--- src/rtl/mp_limb_seq_if.sv ---
// Limb-stream bundle for the multi-precision add/sub sequencer: start command,
// operand limb pairs in, result limbs out, plus status.
interface mp_limb_seq_if #(
    parameter int LIMB_W = 64
);
    logic              start_valid;
    logic              start_ready;
    logic              op_sub;
    logic              in_valid;
    logic              in_ready;
    logic [LIMB_W-1:0] in_a;
    logic [LIMB_W-1:0] in_b;
    logic              out_valid;
    logic              out_ready;
    logic [LIMB_W-1:0] out_sum;
    logic              out_last;
    logic              out_cy;
    logic              busy;
    logic              done;

    modport master (
        output start_valid, op_sub, in_valid, in_a, in_b, out_ready,
        input  start_ready, in_ready, out_valid, out_sum, out_last, out_cy, busy, done
    );

    modport slave (
        input  start_valid, op_sub, in_valid, in_a, in_b, out_ready,
        output start_ready, in_ready, out_valid, out_sum, out_last, out_cy, busy, done
    );
endinterface

--- src/rtl/mp_limb_seq.sv ---
// Multi-precision add/sub sequencer: LS-first limb pairs through one adder, carry kept in a register.
// Latency: input limb handshake in cycle t -> registered result limb valid in cycle t+1.
// Backpressure: single output register; in_ready drops only while the output is held and out_ready is low.
module mp_limb_seq #(
    parameter int LIMB_W = 64,
    parameter int NLIMBS = 8
) (
    input  logic         clk,
    input  logic         rst,
    mp_limb_seq_if.slave bus
);
    localparam int CNT_W = (NLIMBS > 1) ? $clog2(NLIMBS) : 1;
    localparam logic [CNT_W-1:0] LAST_IDX = CNT_W'(NLIMBS - 1);

    typedef enum logic [1:0] {
        IDLE,
        RUN,
        DRAIN
    } state_t;

    state_t            state_q, state_d;
    logic [CNT_W-1:0]  cnt_q;
    logic              carry_q;
    logic              sub_r;
    logic              out_valid_q;
    logic [LIMB_W-1:0] out_sum_q;
    logic              out_last_q;
    logic              out_cy_q;
    logic              done_q;

    logic              start_rdy;
    logic              in_rdy;
    logic              start_hs;
    logic              in_hs;
    logic              out_hs;
    logic              last_beat;
    logic [LIMB_W:0]   add_res;

    assign last_beat = (cnt_q == LAST_IDX);
    assign start_hs  = start_rdy && bus.start_valid;
    assign in_hs     = in_rdy && bus.in_valid;
    assign out_hs    = out_valid_q && bus.out_ready;

    // Subtraction is a + ~b + 1, the +1 coming from the carry seeded at start.
    assign add_res = {1'b0, bus.in_a}
                   + {1'b0, bus.in_b ^ {LIMB_W{sub_r}}}
                   + {{LIMB_W{1'b0}}, carry_q};

    always_comb begin
        state_d   = state_q;
        start_rdy = 1'b0;
        in_rdy    = 1'b0;
        case (state_q)
            IDLE: begin
                start_rdy = 1'b1;
                if (bus.start_valid) state_d = RUN;
            end
            RUN: begin
                in_rdy = !out_valid_q || bus.out_ready;
                if (in_rdy && bus.in_valid && last_beat) state_d = DRAIN;
            end
            DRAIN: begin
                if (out_valid_q && bus.out_ready && out_last_q) state_d = IDLE;
            end
            default: state_d = IDLE;
        endcase
    end

    always_ff @(posedge clk) begin
        if (rst) begin
            state_q     <= IDLE;
            cnt_q       <= '0;
            carry_q     <= 1'b0;
            sub_r       <= 1'b0;
            out_valid_q <= 1'b0;
            out_sum_q   <= '0;
            out_last_q  <= 1'b0;
            out_cy_q    <= 1'b0;
            done_q      <= 1'b0;
        end else begin
            state_q <= state_d;
            done_q  <= 1'b0;
            if (start_hs) begin
                sub_r   <= bus.op_sub;
                carry_q <= bus.op_sub;
                cnt_q   <= '0;
            end
            if (in_hs) begin
                out_sum_q   <= add_res[LIMB_W-1:0];
                carry_q     <= add_res[LIMB_W];
                out_valid_q <= 1'b1;
                if (last_beat) begin
                    out_last_q <= 1'b1;
                    out_cy_q   <= add_res[LIMB_W];
                end else begin
                    cnt_q <= cnt_q + 1'b1;
                end
            end else if (out_hs) begin
                out_valid_q <= 1'b0;
                out_last_q  <= 1'b0;
                out_cy_q    <= 1'b0;
                if (out_last_q) done_q <= 1'b1;
            end
        end
    end

    assign bus.start_ready = start_rdy;
    assign bus.in_ready    = in_rdy;
    assign bus.out_valid   = out_valid_q;
    assign bus.out_sum     = out_sum_q;
    assign bus.out_last    = out_last_q;
    assign bus.out_cy      = out_cy_q;
    assign bus.busy        = (state_q != IDLE);
    assign bus.done        = done_q;
endmodule

--- src/flat_wrapper.sv ---
// flat-port wrapper written by rule: the top's interface ports become plain ports
module mp_limb_seq_flat 
#(
    parameter int LIMB_W = 64,
    parameter int NLIMBS = 8
)
  (clk, rst, bus_start_valid, bus_op_sub, bus_in_valid, bus_in_a, bus_in_b, bus_out_ready, bus_start_ready, bus_in_ready, bus_out_valid, bus_out_sum, bus_out_last, bus_out_cy, bus_busy, bus_done);
  mp_limb_seq_if #(.LIMB_W(LIMB_W)) bus_i ();
  input  logic clk;
  input  logic rst;
  input wire logic [$bits(bus_i.start_valid)-1:0] bus_start_valid;
  input wire logic [$bits(bus_i.op_sub)-1:0] bus_op_sub;
  input wire logic [$bits(bus_i.in_valid)-1:0] bus_in_valid;
  input wire logic [$bits(bus_i.in_a)-1:0] bus_in_a;
  input wire logic [$bits(bus_i.in_b)-1:0] bus_in_b;
  input wire logic [$bits(bus_i.out_ready)-1:0] bus_out_ready;
  output wire logic [$bits(bus_i.start_ready)-1:0] bus_start_ready;
  output wire logic [$bits(bus_i.in_ready)-1:0] bus_in_ready;
  output wire logic [$bits(bus_i.out_valid)-1:0] bus_out_valid;
  output wire logic [$bits(bus_i.out_sum)-1:0] bus_out_sum;
  output wire logic [$bits(bus_i.out_last)-1:0] bus_out_last;
  output wire logic [$bits(bus_i.out_cy)-1:0] bus_out_cy;
  output wire logic [$bits(bus_i.busy)-1:0] bus_busy;
  output wire logic [$bits(bus_i.done)-1:0] bus_done;
  assign bus_i.start_valid = bus_start_valid;
  assign bus_i.op_sub = bus_op_sub;
  assign bus_i.in_valid = bus_in_valid;
  assign bus_i.in_a = bus_in_a;
  assign bus_i.in_b = bus_in_b;
  assign bus_i.out_ready = bus_out_ready;
  assign bus_start_ready = bus_i.start_ready;
  assign bus_in_ready = bus_i.in_ready;
  assign bus_out_valid = bus_i.out_valid;
  assign bus_out_sum = bus_i.out_sum;
  assign bus_out_last = bus_i.out_last;
  assign bus_out_cy = bus_i.out_cy;
  assign bus_busy = bus_i.busy;
  assign bus_done = bus_i.done;
  mp_limb_seq #(.LIMB_W(LIMB_W), .NLIMBS(NLIMBS)) u_core (.clk(clk), .rst(rst), .bus(bus_i));
endmodule
--- config.mk ---
export PLATFORM = asap7
export DESIGN_NAME = mp_limb_seq_flat
export DESIGN_NICKNAME = d
export VERILOG_FILES = /design/src/rtl/mp_limb_seq_if.sv /design/src/rtl/mp_limb_seq.sv /design/src/flat_wrapper.sv
export SDC_FILE = /design/constraint.sdc
export NUM_CORES = 1
export LEC_CHECK = 0
export BUFFER_PORTS_ARGS = -buffer_cell BUFx2_ASAP7_75t_R
export CELL_PAD_IN_SITES_DETAIL_PLACEMENT = 1
export CELL_PAD_IN_SITES_GLOBAL_PLACEMENT = 1
export CORE_UTILIZATION = 50
export CORNER = TC
export CTS_BUF_LIST = BUFx8_ASAP7_75t_R
export DETAILED_ROUTE_END_ITERATION = 6
export PLACE_DENSITY = 0.92
export SETUP_SLACK_MARGIN = 40.0
export SLEW_MARGIN = 20
export SYNTH_ARGS = -nofsm -noshare
export SYNTH_HDL_FRONTEND = slang
export SYNTH_SLANG_ARGS = --single-unit
--- constraint.sdc ---
# times in ps, capacitances in fF
create_clock -name clk -period 1045 [get_ports clk]
set_input_delay 52.25 -clock clk [delete_from_list [all_inputs] [get_ports clk]]
set_output_delay 52.25 -clock clk [all_outputs]
set_load 0.5 [all_outputs]
==> impl_metrics.tcl, run 1 <==
set metrics [dict create \
    layout_worst_path_cycle_share_pct 65.37 \
    multi_input_comb_area_um2 138.2 \
    fp.dieH_um 20.60 \
    design.die.area_um2 424.3 \
    setup.worst_path.end_class "flip-flop" \
    post_cts.repair.setup_buffers 0 \
    critPathKind "reg2reg" \
    ys_dominant_reg_cell "DFFHQNx1" \
    via_per_inst 8.382 \
    clkLatencyLatePin_ps 56 \
    route.final.wire_length_um 4628 \
    filler_cell_count 2647 \
    clock_tree_from_tritoncts "built" \
    flow.area_growth_from_synthesis_pct 9.921 \
    yosysWarningCount 1 \
    finalHoldWorstSlack_ps 31.38 \
    worst-r2r-cell-count 11 \
    drc 0 \
    yosys-top-cells-area "XNOR2x2, DFFHQNx1, AO21x1" \
    sequential_cell_area_um2 21.90 \
    layout.cells.non_filler 1838 \
    p_sw_share_pct 40.41 \
    postCtsHoldBufs 0 \
    grt.total_usage_pct 12.55 \
    crit_chain "INVx4 > BUFx6f > OR3x1 > AO22x1 > NOR2x1 > NAND3x1 > OA22x2 > OA211x2 > OA211x2 > XNOR2x2 > AOI21x1" \
    final_total_power_w 0.0004572 \
    timing.clock.skew_ps 4.399 \
    standard_cell_row_count 68 \
    endpoint_required_time_on_the_critical_path_ps 1083 \
    rrSetupSlack_ps 362 \
    achievable-frequency_mhz 1464 \
    hold_viol_final 0 \
    port-buffer-count 204 \
    synthCells 1543 \
    synthesis.nets 1679 \
    critPathLaunch "u_core.sub_r" \
    power_density_mw_per_mm2 2404 \
    netlist_area_um2 173.0 \
    grt_max_degree 84 \
    worstPathMaxFanout 78 \
    synth-seq-area-share_pct 12.64 \
    hpwlAfterDp_um 3748 \
    initial_cell_density_of_the_core_pct 50.87 \
    synth_top_cell_by_area "XNOR2x2" \
    totalNegativeSetupSlack_ps 0 \
    cp_slowest_stage_delay_ps 141 \
    count_of_vias_placed_by_the_detailed_router 15410 \
    clk_pin_slew_ps 21 \
    vias_in_the_first_global_route 14270 \
    cap_viol_max_count 0 \
    utilization_after_layout_pct 55.91 \
    synth_top_cell_area_share_pct 16.32 \
    timing_max_transition_violations_final 0 \
    finalNetCount 1833 \
    ir_worst_vdd_uv 1071 \
    share_of_layout_cells_above_drive_strength_1_pct 43.01 \
    proportion_of_power_drawn_by_the_clock_network_pct 16.3 \
    detailedRoute.firstIterationViolations 654 \
    critPathSlowestCell "DFFHQNx3" \
    grt.overflow.total 0 \
    run_status "finished clean" \
    fp.coreArea_um2 340.1 \
    p_int_w 0.0002723 \
    h-tree-depth 3 \
    yosysMostFrequentCell "AO21x1" \
    max-slew-margin-rel_pct 20.68 \
    tightest_slew_ps 253.8 \
    final_wtd_congestion 0.6165 \
    cts_root_cell "BUFx8" \
    numCtsBuffers 9 \
    worstHoldPathType "in2reg" \
    setup_viols_final 0 \
    ioPinCount 205 \
    cts_sinks 75 \
    async_flop_share_pct 0 \
    first_pass_grt_wire_length_um 7113 \
    fin_crit_ps 683.1 \
    drt.antenna.violating_nets 0 \
    syn_avg_cell_area_um2 0.1121 \
    clock_tree.buffer_depth 2 \
    crit_path_start_kind "flip-flop" \
    endpoint "u_core.bus.out_sum[52]" \
    rr_startpoint "u_core.sub_r" \
    p_leak_nw 151.6 \
    worst-endpoint-arrival_ps 721 \
    cpMostUsedCell "OA211x2" \
    antennaDiodeCount 0 \
    die_width_um 20.60 \
    rsz_0062_raised_after_global_routing "no" \
    worstReg2RegEnd "u_core.bus.out_sum[52]" \
    pwr-share-comb_pct 62.1 \
    ys_seq_elements 75 \
    synth_cell_count_leaders "AO21x1, INVx1, XNOR2x2" \
    ys_types 42 \
    ctsResizeCount 0 \
    placedCellCount 1822 \
    seq_power_share_pct 21.6 \
    power.net_switching_w 0.0001847 \
    routed_wire_length_per_instance_um 2.518 \
    length_of_the_first_detailed_routing_pass_in_iterations 4 \
]
[routing by layer]
metal	GRT usage (%)	wire, µm	part of all wire [%]	vias up
M4	2.795	479	10	128
M6	0	0	0	0
M3	25.74	2241	48	940
M2	29.63	1785	39	8467
M5	2.439	121	2.6	2
M7	0	0	0	-
M1	-	-	-	5869
[stage by stage]
| stage | setup WS (ps) | area (µm²) |
|---|---|---|
| 2_1_floorplan | 356.1 | 173.0 |
| 3_3_place_gp | 385.1 | 187.3 |
| 3_5_place_dp | 379.9 | 187.3 |
| 4_1_cts | 374.5 | 190.1 |
| 5_1_grt | 358.6 | 190.1 |
| 6_report | 361.9 | 190.1 |
[registers in the layout, summed over array words and instances (netlist names)]
signal	flops
u_core.bus.done	1
u_core.cnt_q	3
u_core.bus.out_last	1
u_core.bus.out_valid	1
u_core.bus.out_sum	64
u_core.sub_r	1
u_core.carry_q	1
u_core.bus.out_cy	1
u_core.state_q	2
[power groups by stage]
stage	clock (W)	sequential, W	combinational (W)
after floorplan	0	0.0000990	0.000233
after global placement	0	0.000102	0.000277
after detailed placement	0	0.000102	0.000281
after CTS	0.0000744	0.0000989	0.000282
after global routing	0.0000776	0.0000991	0.000294
final	0.0000744	0.0000987	0.000284
[kinds of logic (layout without fill, tap and decap cells)]
group	Yosys count	in the layout	share of synthesized area (%)
simple gates	445	445	23.51
fa+ha+maj	5	5	0.4636
xor+xnor	188	188	17.47
flops	75	75	12.64
buf+inv	246	405	7.468
compound gates	584	584	38.44
[worst max-delay path: cells and delay by family (launching register included)]
| kind | cells | cell delay (ps) |
|---|---|---|
| flops | 1 | 141 |
| simple gates | 3 | 94 |
| xor+xnor | 1 | 29 |
| compound gates | 5 | 160 |
| buf+inv | 2 | 163 |
[worst min path at each step]
| stage | slack, ps | cells after the start | end | start |
|---|---|---|---|---|
| 2_1_floorplan | 62 | 2 | u_core.bus.done | u_core.bus.out_last |
| 3_3_place_gp | 64 | 2 | u_core.bus.done | u_core.bus.out_last |
| 3_5_place_dp | 66 | 2 | u_core.bus.done | u_core.bus.out_last |
| 4_1_cts | 31 | 3 | u_core.bus.out_valid | bus_out_ready |
| 5_1_grt | 32 | 2 | u_core.state_q[1] | bus_start_valid |
| 6_report | 31 | 3 | u_core.bus.out_valid | bus_out_ready |
[final cells by class]
class / instances / share of cell area (%)
inverter: 180 / 4.164
timing repair buffer: 209 / 8.082
sequential: 75 / 11.52
clock inverter: 7 / 0.6441
clock buffer: 9 / 0.8282
multi-input combinational: 1222 / 72.68
tap: 136 / 2.086
[layout by cell type (no fill, tap or decap), drive strengths merged, types with 9 or more instances in the layout]
cell,synthesis,routed
AND2,104,104
AND3,71,71
AND4,9,9
AO21,199,199
AO22,11,11
AO221,117,117
AO32,38,38
AOI21,32,32
BUF,66,218
DFFHQN,75,75
INV,180,185
NAND2,72,72
NAND3,15,15
NOR2,68,68
OA21,70,70
OA211,77,77
OAI21,15,15
OR2,58,58
OR3,34,34
XNOR2,181,181
Power figures use the tool's default switching activity.
==> run 2: changes to the inputs <==
Settings changed: CORE_UTILIZATION 50 to 42, PLACE_DENSITY 0.92 to 0.82.
Clock period 1045 ps to 610 ps, I/O delays scaled along.
==> run 2 against run 1 <==
Global-route usage fell by 1.1 points. Worst hold slack got worse by 22 ps. Routed wire length rose by 6.5%. Final area grew 0.47%. Power increased by 69%. Clock power up 53%. Critical endpoint is now u_core.bus.out_sum[56]. Largest cell class unchanged. Largest power group unchanged.
==> impl_metrics.tcl, run 2 (synthesis gave the netlist of run 1 again) <==
set metrics [dict create \
    detailedPlace.worstSlack_ps 57.11 \
    globalRoutem4Util_pct 2.169 \
    fp.coreArea_um2 404.6 \
    die_width_um 22.29 \
    fin_crit_ps 554.9 \
    cts_root_cell "BUFx8" \
    routed_wire_length_per_instance_um 2.654 \
    cts_sinks 75 \
    crit_path_start_kind "flip-flop" \
    fin_ws_ps 55.07 \
    port-buffer-count 204 \
    post_cts.repair.setup_buffers 0 \
    rsz_0062_raised_after_global_routing "no" \
    rr_startpoint "u_core.sub_r" \
    design.die.area_um2 497.0 \
    min_delay_path_depth 3 \
    grt.overflow.total 0 \
    antennaDiodeCount 0 \
    tightest_slew_ps 265.2 \
    worstPathMaxFanout 5 \
    grt.total_usage_pct 11.49 \
    clk_pin_slew_ps 18 \
    clock_tree_from_tritoncts "built" \
    filler_cell_count 2905 \
    worst-endpoint-arrival_ps 605 \
    ctsResizeCount 0 \
    globalRoutem2Util_pct 28.68 \
    setup_viols_final 0 \
    cap_viol_max_count 0 \
    groute.layer.m3.usage_pct 22.36 \
    final_wtd_congestion 0.5896 \
    first_pass_grt_wire_length_um 7466 \
    length_of_the_first_detailed_routing_pass_in_iterations 6 \
    largest_register_ffs 64 \
    initial_cell_density_of_the_core_pct 42.75 \
    placedCellCount 1841 \
    timing_max_transition_violations_final 0 \
    max-slew-margin-rel_pct 17.11 \
    setup.worst_path.end_class "flip-flop" \
    layout.cells.non_filler 1857 \
    flow.area_growth_from_synthesis_pct 10.43 \
    run_status "finished clean" \
    hold_viol_final 0 \
    layout_worst_path_cycle_share_pct 90.97 \
    worst-r2r-cell-count 13 \
    drt.antenna.violating_nets 0 \
    ioPinCount 205 \
    finalNetCount 1840 \
    ir_worst_vdd_uv 1918 \
    detailedRoute.firstIterationViolations 442 \
    route.final.wire_length_um 4928 \
    fp.dieH_um 22.29 \
    power_density_mw_per_mm2 4039 \
    numCtsBuffers 9 \
    layout_common_cells "BUFx2, AO21x1, INVx1, XNOR2x2, AO221x1" \
    clock_tree.buffer_depth 2 \
    count_of_vias_placed_by_the_detailed_router 15370 \
    via_per_inst 8.277 \
    grt_max_degree 75 \
    grt_most_used_layer "M2" \
    h-tree-depth 3 \
    startpoint_of_the_worst_hold_path "bus_out_ready" \
    clkLatencyLatePin_ps 55 \
    hpwlAfterDp_um 4113 \
    endpoint_required_time_on_the_critical_path_ps 660 \
    vias_in_the_first_global_route 13960 \
    final_total_power_w 0.0007715 \
    drc 0 \
    layout_commonest_cell "BUFx2" \
    totalNegativeSetupSlack_ps 0 \
    postCtsHoldBufs 0 \
    share_of_layout_cells_above_drive_strength_1_pct 43.18 \
    worstHoldPathType "in2reg" \
    critPathKind "reg2reg" \
    standard_cell_row_count 74 \
    timing.clock.skew_ps 3.717 \
    p_leak_nw 153.2 \
    achievable-frequency_mhz 1802 \
    critPathLaunch "u_core.sub_r" \
]
## run 2: changes by cell type in the layout (fill, tap and decap cells not counted), sizes merged
cell / previous run / this run
CKINVDC: 2 / 1
INV: 185 / 186
BUF: 218 / 225
## run 2: worst max-delay path: stages, from the launching register on
cell and delay (ps):
DFFHQNx3 76, XNOR2x2 43, FAx1 41, INVx1 30
FAx1 52, NAND2x1 18, MAJx2 31, AO32x1 42
AO22x2 36, AOI221x1 38, OAI21x1 30, AO32x1 48
OA21x2 29, OA211x2 31
## run 2: path summary, 6_finish.rpt
kind                            slack (ps)                endpoint
worst min register to register          64         u_core.bus.done
worst min-delay path                     9    u_core.bus.out_valid
worst max-delay path                    55  u_core.bus.out_sum[56]
worst max register to register          55  u_core.bus.out_sum[56]
## run 2: through the flow
stage | hold WS (ps) | area, µm² | util (%)
2_1_floorplan | 49.64 | 173.9 | -
3_3_place_gp | 64.03 | 188.7 | 46.64
3_5_place_dp | 64.21 | 188.7 | 46.64
4_1_cts | 7.179 | 191.0 | 47.21
5_1_grt | 7.718 | 191.0 | 47.21
6_report | 8.990 | 191.0 | 47.21
## run 2: final cells by class
| cell class | instances | area, µm² | share of cell area (%) |
|---|---|---|---|
| Sequential cell | 75 | 21.90 | 11.46 |
| Timing Repair Buffer | 216 | 16.39 | 8.579 |
| Clock buffer | 9 | 1.575 | 0.8243 |
| Clock inverter | 7 | 0.7436 | 0.3893 |
| Inverter | 180 | 7.917 | 4.144 |
| Multi-Input combinational cell | 1222 | 138.2 | 72.34 |
| Tap cell | 148 | 4.316 | 2.259 |
## run 2: power by group
part | internal, W | total [W] | switching [W]
registers | 0.000161 | 0.000166 | 0.00000489
clock network | 0.0000549 | 0.000114 | 0.0000587
logic | 0.000248 | 0.000492 | 0.000244
total | 0.000464 | 0.000771 | 0.000307
## run 2: metal layers
layer  routed length, µm  part of all wire (%)
M7                     0                     0
M6                     0                     0
M5                   139                   2.8
M4                   462                   9.4
M3                  2301                    47
M2                  2025                    41
